This run uses the ASAP7 PDK with modified .lib files. The gates' delay, capacitance and power values were changed, so the results differ from those of the original ASAP7. The other PDK files (.lef, .gds, wire RC) are unchanged.

$ cat src/rtl/input_debouncer.sv
// input_debouncer: per-channel synchroniser, stable-count debouncer and
// one-cycle rise/fall pulse generator for asynchronous board inputs.
// Optional sticky event register with masked acknowledge and interrupt,
// enabled by defining INPUT_DEBOUNCER_EVENT_LATCH_EN.
module input_debouncer #(
    parameter int unsigned      WIDTH           = 16,
    parameter int unsigned      SYNC_STAGES     = 2,
    parameter int unsigned      DEBOUNCE_CYCLES = 1000000,
    parameter logic [WIDTH-1:0] RESET_VALUE     = '0
) (
    input  logic             clk_i,
    input  logic             reset_i,
    input  logic [WIDTH-1:0] async_i,
    output logic [WIDTH-1:0] value_o,
    output logic [WIDTH-1:0] rise_o,
    output logic [WIDTH-1:0] fall_o,
    input  logic             ack_i,
    input  logic [WIDTH-1:0] ack_mask_i,
    output logic [WIDTH-1:0] event_pending_o,
    output logic             irq_o
);

    localparam int unsigned CNT_W = $clog2(DEBOUNCE_CYCLES);
    localparam logic [CNT_W-1:0] CNT_MAX = CNT_W'(DEBOUNCE_CYCLES - 1);

    logic [WIDTH-1:0] sync_q [SYNC_STAGES];
    logic [WIDTH-1:0] samp_q;
    logic [WIDTH-1:0] value_q;
    logic [WIDTH-1:0] value_d;
    logic [WIDTH-1:0] rise_q;
    logic [WIDTH-1:0] rise_d;
    logic [WIDTH-1:0] fall_q;
    logic [WIDTH-1:0] fall_d;
    logic [CNT_W-1:0] cnt_q [WIDTH];
    logic [CNT_W-1:0] cnt_d [WIDTH];

    // Synchroniser chain plus a sample register of the last stage; the
    // debouncer compares against the sample, giving an acceptance latency of
    // SYNC_STAGES + DEBOUNCE_CYCLES edges from first capture.
    always_ff @(posedge clk_i or posedge reset_i) begin
        if (reset_i) begin
            for (int i = 0; i < int'(SYNC_STAGES); i++) begin
                sync_q[i] <= RESET_VALUE;
            end
            samp_q <= RESET_VALUE;
        end else begin
            sync_q[0] <= async_i;
            for (int i = 1; i < int'(SYNC_STAGES); i++) begin
                sync_q[i] <= sync_q[i-1];
            end
            samp_q <= sync_q[SYNC_STAGES-1];
        end
    end

    // Per-channel stable-count decision: restart on agreement, accept on the
    // last count of the window, otherwise keep counting.
    always_comb begin
        value_d = value_q;
        rise_d  = '0;
        fall_d  = '0;
        for (int n = 0; n < int'(WIDTH); n++) begin
            cnt_d[n] = cnt_q[n];
            if (samp_q[n] == value_q[n]) begin
                cnt_d[n] = '0;
            end else if (cnt_q[n] == CNT_MAX) begin
                value_d[n] = samp_q[n];
                cnt_d[n]   = '0;
                rise_d[n]  = samp_q[n];
                fall_d[n]  = ~samp_q[n];
            end else begin
                cnt_d[n] = cnt_q[n] + CNT_W'(1);
            end
        end
    end

    // Debounce state and registered level/pulse outputs.
    always_ff @(posedge clk_i or posedge reset_i) begin
        if (reset_i) begin
            value_q <= RESET_VALUE;
            rise_q  <= '0;
            fall_q  <= '0;
            for (int n = 0; n < int'(WIDTH); n++) begin
                cnt_q[n] <= '0;
            end
        end else begin
            value_q <= value_d;
            rise_q  <= rise_d;
            fall_q  <= fall_d;
            for (int n = 0; n < int'(WIDTH); n++) begin
                cnt_q[n] <= cnt_d[n];
            end
        end
    end

    assign value_o = value_q;
    assign rise_o  = rise_q;
    assign fall_o  = fall_q;

`ifdef INPUT_DEBOUNCER_EVENT_LATCH_EN
    logic [WIDTH-1:0] pending_q;
    logic [WIDTH-1:0] pending_d;
    logic             irq_q;

    // Sticky flags: masked acknowledge clears, a concurrent pulse re-sets.
    always_comb begin
        pending_d = pending_q;
        if (ack_i) begin
            pending_d = pending_d & ~ack_mask_i;
        end
        pending_d = pending_d | rise_q | fall_q;
    end

    // Event flags and interrupt, the interrupt lagging the flags by a cycle.
    always_ff @(posedge clk_i or posedge reset_i) begin
        if (reset_i) begin
            pending_q <= '0;
            irq_q     <= 1'b0;
        end else begin
            pending_q <= pending_d;
            irq_q     <= |pending_q;
        end
    end

    assign event_pending_o = pending_q;
    assign irq_o           = irq_q;
`else
    logic unused_ack;

    // Event register absent: outputs tied low, acknowledge inputs ignored.
    assign unused_ack      = ^{ack_i, ack_mask_i};
    assign event_pending_o = '0;
    assign irq_o           = 1'b0;
`endif

endmodule

$ cat config.mk
export PLATFORM = asap7
export DESIGN_NAME = input_debouncer
export DESIGN_NICKNAME = d
export VERILOG_FILES = /design/src/rtl/input_debouncer.sv
export SDC_FILE = /design/constraint.sdc
export NUM_CORES = 1
export LEC_CHECK = 0
export BC_NLDM_LIB_FILES = /design/modified/asap7sc7p5t_AO_RVT_FF_nldm_211120.lib /design/modified/asap7sc7p5t_INVBUF_RVT_FF_nldm_220122.lib /design/modified/asap7sc7p5t_OA_RVT_FF_nldm_211120.lib /design/modified/asap7sc7p5t_SIMPLE_RVT_FF_nldm_211120.lib /design/modified/asap7sc7p5t_SEQ_RVT_FF_nldm_220123.lib
export BUFFER_PORTS_ARGS = -buffer_cell BUFx2_ASAP7_75t_R
export CAP_MARGIN = 40
export CELL_PAD_IN_SITES_DETAIL_PLACEMENT = 1
export CELL_PAD_IN_SITES_GLOBAL_PLACEMENT = 2
export CORE_ASPECT_RATIO = 1.25
export CORE_UTILIZATION = 45
export CORNER = BC
export CTS_BUF_LIST = BUFx2_ASAP7_75t_R BUFx4_ASAP7_75t_R BUFx8_ASAP7_75t_R
export DETAILED_ROUTE_END_ITERATION = 10
export PLACE_DENSITY_LB_ADDON = 0.1
export SKIP_CTS_REPAIR_TIMING = 1
export SYNTH_ARGS = -nofsm -noshare
export SYNTH_HDL_FRONTEND = slang
export SYNTH_SLANG_ARGS = --single-unit
export TNS_END_PERCENT = 50
$ cat constraint.sdc
# times in ps, capacitances in fF
create_clock -name clk_i -period 835 [get_ports clk_i]
set_input_delay 167 -clock clk_i [delete_from_list [all_inputs] [get_ports clk_i]]
set_output_delay 167 -clock clk_i [all_outputs]
set_load 5 [all_outputs]
$ cat asap7_excerpts/config.mk
# From asap7/config.mk (excerpt)
# The design's config.mk overrides what is set with ?=.
export DONT_USE_CELLS          = *x1p*_ASAP7* *xp*_ASAP7*
export DONT_USE_CELLS          += SDF* ICG*
export MIN_ROUTING_LAYER       ?= M2
export MIN_CLK_ROUTING_LAYER   ?= M4
export MAX_ROUTING_LAYER       ?= M7
$ cat asap7_excerpts/tech.lef
# From asap7/lef/asap7_tech_1x_201209.lef (excerpt)
LAYER M1
  TYPE ROUTING ;
  DIRECTION VERTICAL ;
  PITCH 0.036 ;
  WIDTH 0.018 ;
END M1
LAYER M2
  TYPE ROUTING ;
  DIRECTION HORIZONTAL ;
  WIDTH 0.018 ;
  PITCH 0.045 0.036 ;
END M2
LAYER M3
  TYPE ROUTING ;
  DIRECTION VERTICAL ;
  PITCH 0.036 ;
  WIDTH 0.018 ;
END M3
LAYER M4
  TYPE ROUTING ;
  DIRECTION HORIZONTAL ;
  PITCH 0.048 ;
  WIDTH 0.024 ;
END M4
LAYER M5
  TYPE ROUTING ;
  DIRECTION VERTICAL ;
  PITCH 0.048 ;
  WIDTH 0.024 ;
END M5
LAYER M6
  TYPE ROUTING ;
  DIRECTION HORIZONTAL ;
  PITCH 0.064 ;
  WIDTH 0.032 ;
END M6
LAYER M7
  TYPE ROUTING ;
  DIRECTION VERTICAL ;
  PITCH 0.064 ;
  WIDTH 0.032 ;
  TYPE ROUTING ;
  DIRECTION VERTICAL ;
END M7
# From asap7/lef/asap7sc7p5t_28_R_1x_220121a.lef (excerpt)
SITE asap7sc7p5t
  CLASS CORE ;
  SIZE 0.054 BY 0.270 ;
END asap7sc7p5t
$ cat asap7_excerpts/setRC.tcl
# From asap7/setRC.tcl (excerpt)
# Resistance in kohm and capacitance in fF, per um of wire. Final timing uses extracted values instead.
set_layer_rc -layer M2 -resistance 4.62311E-02 -capacitance 1.84542E-01
set_layer_rc -layer M3 -resistance 3.63251E-02 -capacitance 1.53955E-01
set_layer_rc -layer M4 -resistance 2.03083E-02 -capacitance 1.89434E-01
set_layer_rc -layer M5 -resistance 1.93005E-02 -capacitance 1.71593E-01
set_layer_rc -layer M6 -resistance 1.18619E-02 -capacitance 1.76146E-01
set_layer_rc -layer M7 -resistance 1.25311E-02 -capacitance 1.47030E-01
set_wire_rc -signal -resistance 3.23151E-02 -capacitance 1.73323E-01
set_wire_rc -clock -resistance 5.13971E-02 -capacitance 1.44549E-01
$ cat asap7_excerpts/modified/cells.lib
/* Modified .lib (not the original ASAP7 values) */
/* Excerpt of the modified library that the flow read. Cells: for some kinds of gate, the type with
   the most instances after synthesis of the first run. Some cells of the worst setup path after
   synthesis of the first run are included. Some of that path's arcs have their delay table, with
   only the index points near the path's slews and loads. Of an arc's conditions, only those that
   set its delay on the path are kept. Further tables are examples, with their first few index
   points only. All files have the units and conditions of the first. Everything else is left out.
   */
/* /design/modified/asap7sc7p5t_AO_RVT_FF_nldm_211120.lib (modified) */
library (asap7sc7p5t_AO_RVT_FF_nldm_211120) {
  delay_model : table_lookup;
  capacitive_load_unit (1,ff);
  leakage_power_unit : "1pW";
  time_unit : "1ps";
  voltage_unit : "1V";
  input_threshold_pct_fall : 50;
  input_threshold_pct_rise : 50;
  nom_voltage : 0.77;
  output_threshold_pct_fall : 50;
  output_threshold_pct_rise : 50;
  slew_lower_threshold_pct_fall : 10;
  slew_lower_threshold_pct_rise : 10;
  slew_upper_threshold_pct_fall : 90;
  slew_upper_threshold_pct_rise : 90;
  lu_table_template (delay_template_7x7_x1) {
    variable_1 : input_net_transition;
    variable_2 : total_output_net_capacitance;
  }
  cell (AO32x1_ASAP7_75t_R) {
    area : 0.11664;
    pin (Y) {
      direction : output;
      function : "(A1 * A2 * A3) + (B1 * B2)";
      timing () {
        related_pin : "A3";
        timing_sense : positive_unate;
        timing_type : combinational;
        when : "(A1 * A2 * B1 * !B2)";
        cell_fall (delay_template_7x7_x1) {
          index_1 ("10, 20, 40");
          index_2 ("0.72, 1.44");
          values ( \
            "24.8247, 27.4985", \
            "27.427, 30.1017", \
            "31.9391, 34.6284" \
          );
        }
      }
    }
    pin (A1) {
      direction : input;
      capacitance : 0.472543;
      rise_capacitance : 0.468378;
      fall_capacitance : 0.472543;
    }
    pin (A2) {
      direction : input;
      capacitance : 0.399276;
      rise_capacitance : 0.399276;
      fall_capacitance : 0.39643;
    }
    pin (A3) {
      direction : input;
      capacitance : 0.439831;
      rise_capacitance : 0.439831;
      fall_capacitance : 0.436757;
    }
    pin (B1) {
      direction : input;
      capacitance : 0.413023;
      rise_capacitance : 0.412385;
      fall_capacitance : 0.413023;
    }
    pin (B2) {
      direction : input;
      capacitance : 0.376626;
      rise_capacitance : 0.376626;
      fall_capacitance : 0.372262;
    }
  }
  cell (AOI21x1_ASAP7_75t_R) {
    area : 0.11664;
    leakage_power () {
      value : 63.0182;
    }
    pin (Y) {
      direction : output;
      function : "(!A1 * !B) + (!A2 * !B)";
    }
    pin (A1) {
      direction : input;
      capacitance : 1.05382;
      rise_capacitance : 1.03979;
      fall_capacitance : 1.05382;
    }
    pin (A2) {
      direction : input;
      capacitance : 0.926304;
      rise_capacitance : 0.925514;
      fall_capacitance : 0.926304;
    }
    pin (B) {
      direction : input;
      capacitance : 1.05538;
      rise_capacitance : 1.05538;
      fall_capacitance : 1.05326;
    }
  }
}
/* /design/modified/asap7sc7p5t_INVBUF_RVT_FF_nldm_220122.lib (modified) */
library (asap7sc7p5t_INVBUF_RVT_FF_nldm_211120) {
  lu_table_template (delay_template_7x7_x1) {
    variable_1 : input_net_transition;
    variable_2 : total_output_net_capacitance;
  }
  cell (BUFx2_ASAP7_75t_R) {
    area : 0.0729;
    leakage_power () {
      value : 41.7497;
    }
    pin (Y) {
      direction : output;
      function : "A";
    }
    pin (A) {
      direction : input;
      capacitance : 0.484715;
      rise_capacitance : 0.484715;
      fall_capacitance : 0.484433;
    }
  }
  cell (BUFx3_ASAP7_75t_R) {
    area : 0.08748;
    pin (Y) {
      direction : output;
      function : "A";
      timing () {
        related_pin : "A";
        timing_sense : positive_unate;
        timing_type : combinational;
        cell_fall (delay_template_7x7_x1) {
          index_1 ("5, 10, 20");
          index_2 ("1.44, 2.88, 5.76, 11.52");
          values ( \
            "9.37498, 10.615, 12.7066, 16.4008", \
            "10.6177, 11.8586, 13.945, 17.6407", \
            "12.9926, 14.2306, 16.3209, 20.0265" \
          );
        }
      }
    }
    pin (A) {
      direction : input;
      capacitance : 0.582551;
      rise_capacitance : 0.582427;
      fall_capacitance : 0.582551;
    }
  }
  cell (INVx1_ASAP7_75t_R) {
    area : 0.04374;
    leakage_power () {
      value : 25.1145;
    }
    pin (Y) {
      direction : output;
      function : "!A";
      timing () {
        related_pin : "A";
        timing_sense : negative_unate;
        timing_type : combinational;
        cell_rise (delay_template_7x7_x1) {
          index_1 ("5, 10");
          index_2 ("0.72, 1.44, 2.88");
          values ( \
            "4.99362, 6.89237, 10.6104", \
            "6.41468, 8.50924, 12.2106" \
          );
        }
      }
    }
    pin (A) {
      direction : input;
      capacitance : 0.608507;
      rise_capacitance : 0.608473;
      fall_capacitance : 0.608507;
    }
  }
}
/* /design/modified/asap7sc7p5t_OA_RVT_FF_nldm_211120.lib (modified) */
library (asap7sc7p5t_OA_RVT_FF_nldm_211120) {
  lu_table_template (delay_template_7x7_x1) {
    variable_1 : input_net_transition;
    variable_2 : total_output_net_capacitance;
  }
  cell (OAI21x1_ASAP7_75t_R) {
    area : 0.11664;
    leakage_power () {
      value : 77.8384;
    }
    pin (Y) {
      direction : output;
      function : "(!A1 * !A2) + (!B)";
      timing () {
        related_pin : "A1";
        timing_sense : negative_unate;
        timing_type : combinational;
        cell_rise (delay_template_7x7_x1) {
          index_1 ("5, 10, 20");
          index_2 ("0.72, 1.44");
          values ( \
            "8.61523, 10.7802", \
            "10.3164, 12.4474", \
            "13.1553, 15.7912" \
          );
        }
      }
    }
    pin (A1) {
      direction : input;
      capacitance : 0.892231;
      rise_capacitance : 0.892231;
      fall_capacitance : 0.881942;
    }
    pin (A2) {
      direction : input;
      capacitance : 0.776822;
      rise_capacitance : 0.775879;
      fall_capacitance : 0.776822;
    }
    pin (B) {
      direction : input;
      capacitance : 0.992801;
      rise_capacitance : 0.992354;
      fall_capacitance : 0.992801;
    }
  }
}
/* /design/modified/asap7sc7p5t_SIMPLE_RVT_FF_nldm_211120.lib (modified) */
library (asap7sc7p5t_SIMPLE_RVT_FF_nldm_250407) {
  lu_table_template (delay_template_7x7) {
    variable_1 : input_net_transition;
    variable_2 : total_output_net_capacitance;
  }
  power_lut_template (power_template_7x7) {
    variable_1 : input_transition_time;
    variable_2 : total_output_net_capacitance;
  }
  cell (AND3x1_ASAP7_75t_R) {
    area : 0.08748;
    cell_leakage_power : 43.848;
    leakage_power () {
      value : 43.848;
    }
    pin (Y) {
      direction : output;
      function : "(A * B * C)";
      timing () {
        related_pin : "A";
        timing_sense : positive_unate;
        timing_type : combinational;
        cell_rise (delay_template_7x7) {
          index_1 ("5, 10, 20");
          index_2 ("0.72, 1.44, 2.88");
          values ( \
            "10.1017, 11.7435, 14.5469", \
            "10.907, 12.5396, 15.3387", \
            "12.5034, 14.1446, 16.9525" \
          );
        }
      }
      internal_power () {
        related_pin : "C";
        rise_power (power_template_7x7) {
          index_1 ("5, 10");
          index_2 ("0.72, 1.44, 2.88");
          values ( \
            "0.278836, 0.286408, 0.295546", \
            "0.270614, 0.278105, 0.287271" \
          );
        }
      }
    }
    pin (A) {
      direction : input;
      capacitance : 0.516124;
      rise_capacitance : 0.515413;
      fall_capacitance : 0.516124;
    }
    pin (B) {
      direction : input;
      capacitance : 0.483833;
      rise_capacitance : 0.483833;
      fall_capacitance : 0.475008;
    }
    pin (C) {
      direction : input;
      capacitance : 0.509879;
      rise_capacitance : 0.509879;
      fall_capacitance : 0.500448;
    }
  }
  cell (NAND2x1_ASAP7_75t_R) {
    area : 0.08748;
    cell_leakage_power : 37.9719;
    leakage_power () {
      value : 37.9719;
    }
    pin (Y) {
      direction : output;
      function : "(!A) + (!B)";
      timing () {
        related_pin : "A";
        timing_sense : negative_unate;
        timing_type : combinational;
        cell_rise (delay_template_7x7) {
          index_1 ("5, 10, 20");
          index_2 ("0.72, 1.44, 2.88");
          values ( \
            "6.9019, 8.68391, 12.1479", \
            "8.36064, 10.1533, 13.6409", \
            "10.9419, 13.0749, 16.7" \
          );
        }
      }
      internal_power () {
        related_pin : "B";
        rise_power (power_template_7x7) {
          index_1 ("5, 10, 20");
          index_2 ("0.72, 1.44");
          values ( \
            "0.132086, 0.144413", \
            "0.12047, 0.131165", \
            "0.116364, 0.122762" \
          );
        }
      }
    }
    pin (A) {
      direction : input;
      capacitance : 0.981872;
      rise_capacitance : 0.981872;
      fall_capacitance : 0.951232;
    }
    pin (B) {
      direction : input;
      capacitance : 0.9833;
      rise_capacitance : 0.981835;
      fall_capacitance : 0.9833;
    }
  }
  cell (NOR2x1_ASAP7_75t_R) {
    area : 0.08748;
    cell_leakage_power : 28.4412;
    leakage_power () {
      value : 28.4412;
    }
    pin (Y) {
      direction : output;
      function : "(!A * !B)";
      timing () {
        related_pin : "A";
        timing_sense : negative_unate;
        timing_type : combinational;
        cell_rise (delay_template_7x7) {
          index_1 ("5, 10");
          index_2 ("0.72, 1.44");
          values ( \
            "5.49154, 7.02048", \
            "6.47794, 8.05568" \
          );
        }
      }
    }
    pin (A) {
      direction : input;
      capacitance : 0.729925;
      rise_capacitance : 0.705343;
      fall_capacitance : 0.729925;
    }
    pin (B) {
      direction : input;
      capacitance : 0.739807;
      rise_capacitance : 0.739807;
      fall_capacitance : 0.738494;
    }
  }
  cell (OR3x1_ASAP7_75t_R) {
    area : 0.08748;
    cell_leakage_power : 53.877;
    leakage_power () {
      value : 53.877;
    }
    pin (Y) {
      direction : output;
      function : "(A) + (B) + (C)";
      timing () {
        related_pin : "C";
        timing_sense : positive_unate;
        timing_type : combinational;
        cell_fall (delay_template_7x7) {
          index_1 ("5, 10, 20");
          index_2 ("0.72, 1.44, 2.88");
          values ( \
            "22.3154, 25.2162, 30.0292", \
            "23.3147, 26.2144, 31.0262", \
            "25.2388, 28.1251, 32.9392" \
          );
        }
      }
    }
    pin (A) {
      direction : input;
      capacitance : 0.431439;
      rise_capacitance : 0.431439;
      fall_capacitance : 0.430628;
    }
    pin (B) {
      direction : input;
      capacitance : 0.404703;
      rise_capacitance : 0.396964;
      fall_capacitance : 0.404703;
    }
    pin (C) {
      direction : input;
      capacitance : 0.426537;
      rise_capacitance : 0.417888;
      fall_capacitance : 0.426537;
    }
  }
  cell (OR5x1_ASAP7_75t_R) {
    area : 0.11664;
    pin (Y) {
      direction : output;
      function : "(A) + (B) + (C) + (D) + (E)";
      timing () {
        related_pin : "D";
        timing_sense : positive_unate;
        timing_type : combinational;
        cell_fall (delay_template_7x7) {
          index_1 ("10, 20, 40");
          index_2 ("1.44, 2.88, 5.76");
          values ( \
            "39.6917, 45.5042, 55.1133", \
            "41.5598, 47.369, 56.9799", \
            "44.7452, 50.5865, 60.2062" \
          );
        }
      }
      timing () {
        related_pin : "E";
        timing_sense : positive_unate;
        timing_type : combinational;
        cell_fall (delay_template_7x7) {
          index_1 ("20, 40, 80");
          index_2 ("0.72, 1.44, 2.88");
          values ( \
            "38.1921, 41.7738, 47.5993", \
            "40.8789, 44.4774, 50.3088", \
            "44.2805, 47.9913, 53.9978" \
          );
        }
      }
    }
    pin (A) {
      direction : input;
      capacitance : 0.374444;
      rise_capacitance : 0.374444;
      fall_capacitance : 0.373188;
    }
    pin (B) {
      direction : input;
      capacitance : 0.344835;
      rise_capacitance : 0.337315;
      fall_capacitance : 0.344835;
    }
    pin (C) {
      direction : input;
      capacitance : 0.343513;
      rise_capacitance : 0.335628;
      fall_capacitance : 0.343513;
    }
    pin (D) {
      direction : input;
      capacitance : 0.343781;
      rise_capacitance : 0.335283;
      fall_capacitance : 0.343781;
    }
    pin (E) {
      direction : input;
      capacitance : 0.370688;
      rise_capacitance : 0.36165;
      fall_capacitance : 0.370688;
    }
  }
  cell (TIEHIx1_ASAP7_75t_R) {
    area : 0.04374;
    cell_leakage_power : 0.769713;
    leakage_power () {
      value : 0.769713;
    }
    pin (H) {
      direction : output;
      function : "1";
    }
  }
  cell (XOR2x2_ASAP7_75t_R) {
    area : 0.16038;
    cell_leakage_power : 134.062;
    leakage_power () {
      value : 134.062;
    }
    pin (Y) {
      direction : output;
      function : "(A * !B) + (!A * B)";
      timing () {
        related_pin : "A";
        timing_sense : non_unate;
        timing_type : combinational;
        cell_rise (delay_template_7x7) {
          index_1 ("5, 10");
          index_2 ("1.44, 2.88, 5.76");
          values ( \
            "19.9503, 22.183, 25.9839", \
            "21.2175, 23.4539, 27.254" \
          );
        }
      }
    }
    pin (A) {
      direction : input;
      capacitance : 0.766786;
      rise_capacitance : 0.707414;
      fall_capacitance : 0.766786;
    }
    pin (B) {
      direction : input;
      capacitance : 0.83294;
      rise_capacitance : 0.83294;
      fall_capacitance : 0.827904;
    }
  }
}
/* /design/modified/asap7sc7p5t_SEQ_RVT_FF_nldm_220123.lib (modified) */
library (asap7sc7p5t_SEQ_RVT_FF_nldm_220123) {
  lu_table_template (delay_template_7x7) {
    variable_1 : input_net_transition;
    variable_2 : total_output_net_capacitance;
  }
  power_lut_template (passive_power_template_7x1) {
    variable_1 : input_transition_time;
  }
  cell (DFFASRHQNx1_ASAP7_75t_R) {
    area : 0.37908;
    leakage_power () {
      value : 87.7087;
    }
    pin (QN) {
      direction : output;
      function : "IQN";
      timing () {
        related_pin : "CLK";
        timing_sense : non_unate;
        timing_type : rising_edge;
        cell_fall (delay_template_7x7) {
          index_1 ("5, 10");
          index_2 ("1.44, 2.88");
          values ( \
            "26.2865, 30.3918", \
            "27.2856, 31.3914" \
          );
        }
      }
    }
    pin (CLK) {
      direction : input;
      capacitance : 0.352206;
      rise_capacitance : 0.352206;
      fall_capacitance : 0.352071;
      internal_power () {
        when : "(!D * !RESETN * !SETN * !QN)";
        rise_power (passive_power_template_7x1) {
          index_1 ("5, 10");
          values ( \
            "0.204045, 0.201093" \
          );
        }
      }
    }
    pin (D) {
      direction : input;
      capacitance : 0.4364;
      rise_capacitance : 0.4364;
      fall_capacitance : 0.434358;
    }
    pin (RESETN) {
      direction : input;
      capacitance : 0.562036;
      rise_capacitance : 0.562036;
      fall_capacitance : 0.560212;
    }
    pin (SETN) {
      direction : input;
      capacitance : 0.815122;
      rise_capacitance : 0.813477;
      fall_capacitance : 0.815122;
    }
    ff (IQN,IQNN) {
      clear : "!SETN";
      clocked_on : "CLK";
      next_state : "!D";
      preset : "!RESETN";
    }
  }
}
# results with the modified .lib
==> The excerpt's cells in the synthesized netlist of the first run <==
{ "synth_cell_usage": {"columns": ["cell_type", "count", "total_area_um2"], "rows": [
  ["DFFASRHQNx1", 416, 157.697],
  ["AND3x1", 262, 22.920],
  ["NAND2x1", 208, 18.196],
  ["INVx1", 163, 7.130],
  ["OR3x1", 127, 11.110],
  ["XOR2x2", 62, 9.944],
  ["BUFx2", 58, 4.228],
  ["OAI21x1", 55, 6.415],
  ["NOR2x1", 39, 3.412],
  ["OR5x1", 29, 3.383],
  ["AOI21x1", 4, 0.467],
  ["BUFx3", 3, 0.262],
  ["AO32x1", 1, 0.117],
  ["TIEHIx1", 1, 0.044],
  ["types not in the excerpt (15)", 351, 35.619],
  ["all cells", 1779, 280.942]
]} }

==> Cell delays on the worst setup path before layout of the first run <==
Ideal clock, no wire load.
{ "synth_path_start": {"path_kind": "reg2reg", "launch_clock_arrival_ps": 0.0} }
{ "synth_arcs": {"columns": ["cell_type", "pins", "edge_in_out", "input_slew_ps", "fanout", "output_load_fF", "cell_delay_ps", "t_out_ps"], "rows": [
  ["DFFASRHQNx1", "CLK to QN", "rise to fall", 0.0, 3, 1.67, 26.0, 26.0],
  ["OR5x1", "D to Y", "fall to fall", 13.2, 5, 2.67, 45.3, 71.2],
  ["OR5x1", "E to Y", "fall to fall", 24.3, 1, 0.58, 38.1, 109.3],
  ["BUFx3", "A to Y", "fall to fall", 12.0, 9, 4.86, 13.8, 123.1],
  ["OR3x1", "C to Y", "fall to fall", 8.8, 1, 0.58, 22.5, 145.6],
  ["BUFx3", "A to Y", "fall to fall", 9.0, 7, 3.94, 12.4, 158.0],
  ["OR3x1", "C to Y", "fall to fall", 7.6, 2, 0.91, 23.6, 181.6],
  ["AO32x1", "A3 to Y", "fall to fall", 10.8, 1, 0.58, 24.5, 206.1],
  ["BUFx3", "A to Y", "fall to fall", 8.8, 1, 0.43, 9.4, 215.5]
]} }
{ "synth_path_end": {"arrival_time_ps": 215.5, "t_required_ps": 832.1, "slack_ps": 616.5} }

# results with the modified .lib
==> metrics.md, run 1 <==
| Metric | Value |
|---|---|
| Clk sinks | `416` |
| Final-report hold violation count | `0` |
| I/O pins | `100` |
| CTS Buffer Depth | `3` |
| Clk pwr share | `60.3%` |
| Vias in the first global route | `17066` |
| Die ar. | `729 um2` |
| Final setup vio count | `0` |
| Placed cells | `2425` |
| Synth cell count leaders | `DFFASRHQNx1, AND3x1, NAND2x1` |
| Largest net degree at the start of global routing | `136` |
| HP Class | `register to register` |
| Worst setup SP type | `register` |
| Residual DRC | `0` |
| # nets final | `2304` |
| Hpwl dp | `3190 um` |
| Ratio of total power to cell area | `2720 nW/um2` |
| Pre-Repair DR Iteration Count | `5` |
| WL M2 | `1870 um` |
| Die height | `29.9 um` |
| Worst slew pin tran | `207 ps` |
| CP max FO | `3` |
| Mapped cell area | `281 um2` |
| Unrepaired setup endpoints after global routing | `no` |
| Multi-input logic area | `112 um2` |
| Top-count cell post-synth | `DFFASRHQNx1` |
| Status | `finished, final reports clean` |
| Root buffer cell | `BUFx8` |
| H-tree depth | `2` |
| Num CTS Buffers | `48` |
| Setup TNS | `0 ps` |
| DR WL M4 | `249 um` |
| Util after Layout | `51.5%` |
| Sw frac | `30.3%` |
| Initial Util | `45.3%` |
| Yosys top cell by area | `DFFASRHQNx1` |
| Post-Synthesis Cells | `1779` |
| Slew margin rel. | `35.4%` |
| Internal | `0.000606 W` |
| Post-synth cell types | `29` |
| All-Layer GR Usage | `7.86%` |
| Seq cells post-synth | `416` |
| Ys flop type | `DFFASRHQNx1` |
| Gr ovfl total | `0` |
| Fmax | `3580 MHz` |
| Max IR drop VDD | `1070 uV` |
| Placed Area | `307 um2` |
| Yosys top cell area share | `56.1%` |
| Post-route antenna net violation count | `0` |
| GPL Wtd Cong | `0.539` |
| Wirelength per Cell | `1.89 um` |
| Arrival @ worst endpoint | `112 ps` |
| M3 WL | `2500 um` |
| Core Region | `620 um2` |
| Seq/Total Area, Yosys | `56.1%` |
| Max Used Layer | `M5` |
| Comb pwr share | `6.5%` |
| Share of layout cells above drive strength 1 | `17.8%` |
| Sequential Power Share | `33.1%` |
| Clock Pin Slew Worst Setup and Hold Paths | `8 ps` |
| Post-synth ARST share | `100%` |
| Final instance area | `319 um2` |
| Final wirelength | `4750 um` |
| First-pass GRT wire length | `7940 um` |
| Pwr Total | `0.000870 W` |
| Psw | `0.000263 W` |
| Final worst path period need | `279 ps` |
| # diodes | `0` |
| Syn Area/Cell | `0.158 um2` |
| Max Cap Violations | `0` |
| Row Count | `103` |
| Final Cycle Share | `33.4%` |
| CTS tree | `built` |
| Area growth, synth to finish | `13.7%` |
| Die Width | `24.3 um` |
| Critical path class | `register to output pin` |
| Top post-synthesis cells by area | `DFFASRHQNx1, AND3x1, NAND2x1` |
| Worst skew pair latency | `48 ps` |
| CP Capture Type | `output pin` |
| Vias | `17328` |
| Leakage | `83.4 nW` |
| Post-route insts no fill | `2509` |
| IO Port Bufs | `65` |
| Pins Over Slew Limit | `0` |
| Final Skew | `3.22 ps` |
| Register area | `158 um2` |
| Synth warn | `1` |
| Critical Path RT | `668 ps` |
| Filler cells | `4033` |
| Vias per std cell | `6.91` |
| Initial DRC count | `391` |
## per-layer routing
| metal | up-vias | global-route usage [%] |
|---|---|---|
| M3 | 497 | 17.0 |
| M2 | 10124 | 17.9 |
| M4 | 114 | 1.79 |
| M1 | 6593 | - |
| M6 | 0 | 0 |
| M7 | - | 0 |
| M5 | 0 | 1.72 |
## cell type report
cell class                 count  area share, %
timing repair buffer          70           1.80
sequential                   416           49.4
clock buffer                  73           3.62
multi-input combinational   1137           34.9
clock inverter                11          0.215
tap                          206           1.88
tie                          433           5.93
inverter                     163           2.24
## path summary, 6_finish.rpt
kind	from	endpoint	slack (ps)	depth (start not counted)
worst min register to register	sync_q[31]$_DFF_PP0_	sync_q[15]$_DFF_PP0_	19	1
min in group asynchronous	reset_i	cnt_q[274]$_DFF_PP0_	129	2
max in group asynchronous	reset_i	cnt_q[63]$_DFF_PP0_	564	4
worst min-delay path	sync_q[31]$_DFF_PP0_	sync_q[15]$_DFF_PP0_	19	1
worst max-delay path	value_o[6]$_DFFE_PP0P_	value_o[6]	556	2
worst max register to register	cnt_q[283]$_DFF_PP0_	cnt_q[293]$_DFF_PP0_	595	5
## cell families (layout without fill, tap and decap cells)
group	count (synthesis)	after routing	share of synthesized area [%]
buffers and inverters	224	317	4.14
DFF	416	416	56.1
other	2	433	0.0311
AOI/OAI and AO/OA	91	91	3.75
and+or+nand+nor	969	969	31.6
xor gates and xnor gates	77	77	4.40
## flip-flops by register name, summed over array words and instances, names as in the netlist
| signal | count |
|---|---|
| fall_o | 16 |
| cnt_q | 320 |
| rise_o | 16 |
| sync_q | 32 |
| samp_q | 16 |
| value_o | 16 |
## cells in the final DEF, fill, tap and decap left out
| cell type | synthesis | routed |
|---|---|---|
| OR3x4 | 1 | 1 |
| NOR3x1 | 7 | 7 |
| NOR2x1 | 39 | 39 |
| BUFx3 | 3 | 1 |
| AND3x1 | 262 | 262 |
| BUFx2 | 58 | 77 |
| AND2x2 | 75 | 75 |
| AOI21x1 | 4 | 4 |
| INVx1 | 163 | 162 |
| OR5x1 | 29 | 29 |
| TIELOx1 | 1 | 17 |
| TIEHIx1 | 1 | 416 |
| OA21x2 | 16 | 16 |
| AND5x1 | 15 | 15 |
| OA31x2 | 2 | 2 |
| OR4x1 | 89 | 89 |
| AO32x1 | 1 | 1 |
| OA211x2 | 11 | 11 |
| AND4x1 | 44 | 44 |
| DFFASRHQNx1 | 416 | 416 |
| INVx3 | 0 | 4 |
| OR2x4 | 3 | 3 |
| BUFx6f | 0 | 2 |
| OR3x1 | 127 | 127 |
| BUFx8 | 0 | 61 |
| BUFx16f | 0 | 2 |
| OR4x2 | 1 | 1 |
| OR2x2 | 69 | 69 |
| XNOR2x2 | 15 | 15 |
| OAI21x1 | 55 | 55 |
| INVx2 | 0 | 8 |
| XOR2x2 | 62 | 62 |
| NAND2x1 | 208 | 208 |
| AO21x1 | 2 | 2 |
## power groups by stage
| stage | sequential [W] | clock, W | combinational, W |
|---|---|---|---|
| 2_1_floorplan | 0.000292 | 0 | 0.0000496 |
| 3_3_place_gp | 0.000292 | 0 | 0.0000549 |
| 3_5_place_dp | 0.000292 | 0 | 0.0000565 |
| 4_1_cts | 0.000288 | 0.000537 | 0.0000567 |
| 5_1_grt | 0.000289 | 0.000562 | 0.0000622 |
| 6_report | 0.000288 | 0.000525 | 0.0000568 |
## critical path: stages (launching register included)
cell and delay, ps:
DFFASRHQNx1 30, INVx1 15, BUFx2 18
## per-stage QoR
step	hold slack (ps)	setup slack [ps]
after floorplan	20.3	110
after global placement	20.4	536
after detailed placement	20.7	559
after CTS	18.5	550
after global routing	19.4	548
final	18.5	556
Note: power is estimated with default switching activity, not from simulation.
==> run 2, diff against run 1 <==
--- a/config.mk
+++ b/config.mk
@@ -5,13 +5,14 @@
 export SDC_FILE = /design/constraint.sdc
 export NUM_CORES = 1
 export LEC_CHECK = 0
+export ABC_AREA = 1
 export BC_NLDM_LIB_FILES = /design/modified/asap7sc7p5t_AO_RVT_FF_nldm_211120.lib /design/modified/asap7sc7p5t_INVBUF_RVT_FF_nldm_220122.lib /design/modified/asap7sc7p5t_OA_RVT_FF_nldm_211120.lib /design/modified/asap7sc7p5t_SIMPLE_RVT_FF_nldm_211120.lib /design/modified/asap7sc7p5t_SEQ_RVT_FF_nldm_220123.lib
 export BUFFER_PORTS_ARGS = -buffer_cell BUFx2_ASAP7_75t_R
 export CAP_MARGIN = 40
 export CELL_PAD_IN_SITES_DETAIL_PLACEMENT = 1
 export CELL_PAD_IN_SITES_GLOBAL_PLACEMENT = 2
 export CORE_ASPECT_RATIO = 1.25
-export CORE_UTILIZATION = 45
+export CORE_UTILIZATION = 43
 export CORNER = BC
 export CTS_BUF_LIST = BUFx2_ASAP7_75t_R BUFx4_ASAP7_75t_R BUFx8_ASAP7_75t_R
 export DETAILED_ROUTE_END_ITERATION = 10
==> constraint.sdc (replaced) <==
# times in ps, capacitances in fF
create_clock -name clk_i -period 270 [get_ports clk_i]
set_input_delay 54 -clock clk_i [delete_from_list [all_inputs] [get_ports clk_i]]
set_output_delay 54 -clock clk_i [all_outputs]
set_load 5 [all_outputs]
# results with the modified .lib
==> run 2 against run 1 <==
Net effect: clock power grew to 3.1 times the previous value; hold slack lost 13 ps; area after synthesis grew 24%; sequential share of layout area shrank 9.1 points; critical endpoint is now value_o[3]; synthesized cell count grew 47%.
==> metrics.md, run 2 <==
| Metric | Value |
|---|---|
| Pre-Repair DR Iteration Count | `4` |
| Share of layout cells above drive strength 1 | `14.1%` |
| Seq cells post-synth | `416` |
| CTS Buffer Depth | `3` |
| Critical Path RT | `216 ps` |
| Grt M3 use | `18.8%` |
| Mapped cell area | `347 um2` |
| Max reg flops | `320` |
| Worst setup SP type | `register` |
| Initial Util | `43.3%` |
| Vias | `22009` |
| Largest family of logic cells by synthesized area | `simple AND/OR/NAND/NOR gates` |
| Worst slew pin tran | `153 ps` |
| Grt M2 use | `18.2%` |
| Unrepaired setup endpoints after global routing | `no` |
| Post-Synthesis Cells | `2621` |
| Final wirelength | `6330 um` |
| Register area | `158 um2` |
| # nets final | `3187` |
| All-Layer GR Usage | `8.30%` |
| Critical path class | `register to output pin` |
| CTS tree | `built` |
| Status | `finished, final reports clean` |
| Multi-input logic area | `170 um2` |
| Num CTS Buffers | `49` |
| Row Count | `117` |
| Largest regs | `cnt_q: 320 flops, sync_q: 32 flops` |
| GPL Wtd Cong | `0.536` |
| Worst skew pair latency | `50 ps` |
| GRT Max-Usage Layer | `M3` |
| Placed cells | `3387` |
| Syn Area/Cell | `0.133 um2` |
| Slew margin rel. | `52.1%` |
| Max IR drop VDD | `3260 uV` |
| Util after Layout | `48.8%` |
| Ratio of total power to cell area | `7010 nW/um2` |
| Yosys top cell area share | `45.4%` |
| Root buffer cell | `BUFx8` |
| Fmax | `6140 MHz` |
| Gr ovfl total | `0` |
| Top-count cell post-synth | `NOR2x1` |
| Clock Pin Slew Worst Setup and Hold Paths | `8 ps` |
| Post-route insts no fill | `3480` |
| IO Port Bufs | `65` |
| Clk pwr share | `60.3%` |
| Initial DRC count | `376` |
| CP Capture Type | `output pin` |
| Final-report hold violation count | `0` |
| Seq/Total Area, Yosys | `45.4%` |
| Sequential Power Share | `32.2%` |
| Clk sinks | `416` |
| Xor/xnor share of the synthesized area | `2.17%` |
| Largest register by flop count | `cnt_q` |
| Internal | `0.00187 W` |
| Die ar. | `926 um2` |
| Sw frac | `31.6%` |
| Final Skew | `3.93 ps` |
| I/O pins | `100` |
| Commonest non-fill, non-tap cells in the layout | `NOR2x1, DFFASRHQNx1, TIEHIx1` |
| Max Cap Violations | `0` |
| Post-route antenna net violation count | `0` |
| Comb pwr share | `7.5%` |
| Reg2reg path depth | `6` |
| Final worst path period need | `163 ps` |
| GR Layer Usage M4 | `1.64%` |
| Hold Crit Depth | `1` |
| Post-synth cell types | `27` |
| Vias per std cell | `6.32` |
| Synth cell count leaders | `NOR2x1, DFFASRHQNx1, INVx1` |
| Largest net degree at the start of global routing | `80` |
| Post-synthesis compound-gate area fraction | `3.81%` |
| Ys flop type | `DFFASRHQNx1` |
| Core Region | `802 um2` |
| Die height | `33.8 um` |
| Synth warn | `1` |
| Final Cycle Share | `60.4%` |
| Die Width | `27.4 um` |
| H-tree depth | `2` |
| Psw | `0.000868 W` |
| Vias in the first global route | `22464` |
| Leakage | `102 nW` |
| Area growth, synth to finish | `12.6%` |
| Hpwl dp | `4550 um` |
| CP max FO | `3` |
| Residual DRC | `0` |
| Post-synth ARST share | `100%` |
| Adder-Cell Fraction of Synth Area | `0%` |
| Filler cells | `5551` |
| Post-synthesis simple-gate area fraction | `42.9%` |
| Arrival @ worst endpoint | `109 ps` |
| # diodes | `0` |
| Pins Over Slew Limit | `0` |
| Top post-synthesis cells by area | `DFFASRHQNx1, NOR2x1, AND3x1` |
| Final setup vio count | `0` |
| First-pass GRT wire length | `10700 um` |
| Commonest non-fill, non-tap cell in the layout | `NOR2x1` |
| Setup TNS | `0 ps` |
| Yosys top cell by area | `DFFASRHQNx1` |
| Hold slack final | `5.51 ps` |
| HP Class | `input port to register` |
| Wirelength per Cell | `1.82 um` |
==> run 2: area by class of cell <==
class / instances / share of cell area [%]
sequential: 416 / 40.3
timing repair buffer: 82 / 1.66
tie: 433 / 4.84
clock inverter: 12 / 0.183
tap: 293 / 2.18
inverter: 386 / 4.43
multi-input combinational: 1784 / 43.4
clock buffer: 74 / 2.97
==> run 2: worst max-delay path, cell delays in order, from the launching register on <==
cell	delay (ps)
DFFASRHQNx1	29
INVx1	13
BUFx2	17
==> run 2: cells by family after synthesis <==
group / Yosys count
AO/OA/AOI/OAI: 126
XOR/XNOR: 47
buffers and inverters: 419
flip-flops: 416
other: 2
AND/OR/NAND/NOR: 1611
==> run 2: worst paths after layout <==
| kind | start | to | slack (ps) |
|---|---|---|---|
| min reg2reg | sync_q[25]$_DFF_PP0_ | sync_q[9]$_DFF_PP0_ | 20 |
| max reg2reg | cnt_q[220]$_DFF_PP0_ | cnt_q[229]$_DFF_PP0_ | 133 |
| min in group asynchronous | reset_i | cnt_q[263]$_DFF_PP0_ | 20 |
| min | async_i[6] | sync_q[22]$_DFF_PP0_ | 6 |
| max | value_o[3]$_DFFE_PP0P_ | value_o[3] | 107 |
| max in group asynchronous | reset_i | cnt_q[255]$_DFF_PP0_ | 164 |
==> run 2: layer usage <==
layer	vias up	part of all wire, %	wire length, um
M5	0	2.1	130
M3	478	54	3430
M6	0	0	0
M4	96	4.2	266
M1	8839	-	-
M2	12596	40	2500
M7	-	0	0
==> run 2: power groups by stage <==
stage                     Sequential (W)  Combinational [W]  Clock, W
after global placement          0.000896           0.000201         0
after global routing            0.000884           0.000225   0.00178
after detailed placement        0.000896           0.000203         0
after floorplan                 0.000894           0.000170         0
after CTS                       0.000883           0.000204   0.00170
final                           0.000883           0.000205   0.00165
==> run 2: metrics by stage <==
stage | total power (W) | instance area [um2] | worst slack [ps]
after floorplan | 0.00106 | 366 | 33.1
after global placement | 0.00110 | 378 | 131
after detailed placement | 0.00110 | 378 | 127
after CTS | 0.00279 | 391 | 101
after global routing | 0.00289 | 391 | 98.3
final | 0.00274 | 391 | 107
==> run 3, diff against run 2 <==
==> constraint.sdc (replaced) <==
# times in ps, capacitances in fF
create_clock -name clk_i -period 160 [get_ports clk_i]
set_input_delay 32 -clock clk_i [delete_from_list [all_inputs] [get_ports clk_i]]
set_output_delay 32 -clock clk_i [all_outputs]
set_load 5 [all_outputs]
# results with the modified .lib
==> run 3 against run 2 <==
Net effect: clock skew rose by 0.18 ps; hold slack got worse by 1.2 ps; utilization increased by 0.52 points; non-clock buffer count is 52 higher; combinational power rose by 82%; global-route usage down 0.10 points; final cell count rose by 1.4%; via count rose by 1.3%; routed wire length barely moved; register-to-register slack worse by 110 ps; critical path depth did not move; critical endpoint unchanged; largest cell class unchanged.
==> metrics.md, run 3 (synthesis results as in run 2) <==
| Metric | Value |
|---|---|
| Hold slack final | `4.31 ps` |
| Critical Path RT | `128 ps` |
| HP Class | `input port to asynchronous set/reset pin` |
| IO Port Bufs | `65` |
| Commonest non-fill, non-tap cells in the layout | `NOR2x1, DFFASRHQNx1, TIEHIx1` |
| Unrepaired setup endpoints after global routing | `no` |
| Wirelength per Cell | `1.79 um` |
| Largest net degree at the start of global routing | `45` |
| Final setup vio count | `0` |
| Worst setup path endpoint | `value_o[3]` |
| Worst path max stage delay | `29 ps` |
| Ratio of total power to cell area | `11800 nW/um2` |
| Vias | `22293` |
| # nets final | `3240` |
| PnR worst setup slack | `16.7 ps` |
| Max Cap Violations | `0` |
| Buf+Inv Stages, Crit Path | `2` |
| Final worst path period need | `143 ps` |
| Comb pwr share | `8.0%` |
| Max reg flops | `320` |
| Hpwl dp | `4590 um` |
| Vias in the first global route | `22609` |
| Filler cells | `5560` |
| Place WS | `29.1 ps` |
| FF-to-FF Start | `cnt_q[220]$_DFF_PP0_` |
| Clk pwr share | `60.1%` |
| Final Cycle Share | `89.6%` |
| Fmax | `6980 MHz` |
| Post-route antenna net violation count | `0` |
| Crit-path leading delay family | `buffers and inverters` |
| Die height | `33.8 um` |
| Die Width | `27.4 um` |
| GPL Wtd Cong | `0.553` |
| Final wirelength | `6330 um` |
| Share of layout cells above drive strength 1 | `15.4%` |
| Slew margin rel. | `75.0%` |
| Slowest cell on crit path | `DFFASRHQNx1` |
| Critical Path Stages | `2` |
| Max IR drop VDD | `5870 uV` |
| Core Region | `802 um2` |
| Largest regs | `cnt_q: 320 flops, sync_q: 32 flops` |
| Clk sinks | `416` |
| Largest register by flop count | `cnt_q` |
| Sw frac | `30.6%` |
| Commonest non-fill, non-tap cell in the layout | `NOR2x1` |
| Psw | `0.00143 W` |
| Worst Setup SP | `value_o[3]$_DFFE_PP0P_` |
| Leakage | `103 nW` |
| Initial Util | `43.3%` |
| Reg2reg end | `cnt_q[229]$_DFF_PP0_` |
| H-tree depth | `2` |
| Die ar. | `926 um2` |
| Root buffer cell | `BUFx8` |
| Area growth, synth to finish | `13.8%` |
| Internal | `0.00324 W` |
| Gr ovfl total | `0` |
| Pre-Repair DR Iteration Count | `4` |
| Sequential Power Share | `31.9%` |
| Worst slew pin tran | `80.1 ps` |
| Setup TNS | `0 ps` |
| Worst skew pair latency | `50 ps` |
| CP Capture Type | `output pin` |
| Arrival @ worst endpoint | `111 ps` |
| Placed Area | `379 um2` |
| Worst setup SP type | `register` |
| First-pass GRT wire length | `10500 um` |
| # diodes | `0` |
| Vias per std cell | `6.32` |
| CTS Buffer Depth | `3` |
| Final-report hold violation count | `0` |
| Clock Pin Slew Worst Setup and Hold Paths | `8 ps` |
| Worst R2R Setup Slack | `28 ps` |
| Critical path class | `register to output pin` |
| Reg2reg path depth | `6` |
| I/O pins | `100` |
| Status | `finished, final reports clean` |
| Residual DRC | `0` |
| Row Count | `117` |
| Pins Over Slew Limit | `0` |
| Final Skew | `4.11 ps` |
| CTS tree | `built` |
| Num CTS Buffers | `50` |
| CP max FO | `3` |
| Final instance area | `395 um2` |
| CP cell instances | `INVx1, BUFx2` |
| All-Layer GR Usage | `8.20%` |
| Initial DRC count | `308` |
-- run 3: cell types whose count changed in the layout (fill, tap and decap cells not counted), sizes merged --
cell and delta:
INV -10, BUF +60
-- run 3: routing by layer --
metal  up-vias  GRT usage (%)  wire [um]
M1        8942              -          -
M2       12751           17.8       2500
M3         486           18.7       3440
M4         114           1.71        262
M5           0           1.48        132
M6           0              0          0
M7           -              0          0
-- run 3: worst register-to-register path: cells and delay by family, from the launching register on --
family           cells  stage delay, ps
flip-flops           1              31
AND/OR/NAND/NOR      5              73
XOR/XNOR             1              18
-- run 3: cell type report --
cell class	instances	area (um2)	area share (%)
clock inverter	2	0.117	0.0295
tap	293	8.54	2.16
sequential	416	158	39.9
clock buffer	82	12.3	3.11
timing repair buffer	134	10.6	2.68
inverter	386	17.3	4.39
multi-input combinational	1784	170	43.0
tie	433	18.9	4.79
-- run 3: power by group through the flow --
stage          sequential [W]  combinational, W  clock (W)
4_1_cts               0.00149          0.000351    0.00289
3_3_place_gp          0.00151          0.000346          0
6_report              0.00149          0.000373    0.00281
2_1_floorplan         0.00151          0.000287          0
5_1_grt               0.00149          0.000407    0.00301
3_5_place_dp          0.00151          0.000350          0
-- run 3: metrics by stage --
step | total power (W) | std cells | util (%)
floorplan | 0.00179 | 3052 | -
global placement | 0.00186 | 3397 | 47.3
detailed placement | 0.00186 | 3397 | 47.3
CTS | 0.00473 | 3481 | 48.9
global route | 0.00491 | 3530 | 49.3
finish | 0.00467 | 3530 | 49.3
-- run 3: how the worst min path moves through the flow --
stage,to,slack [ps]
2_1_floorplan,samp_q[0]$_DFF_PP0_,20
3_3_place_gp,sync_q[5]$_DFF_PP0_,20
3_5_place_dp,sync_q[5]$_DFF_PP0_,21
4_1_cts,sync_q[21]$_DFF_PP0_,-23
5_1_grt,cnt_q[146]$_DFF_PP0_,1
6_report,sync_q[24]$_DFF_PP0_,4
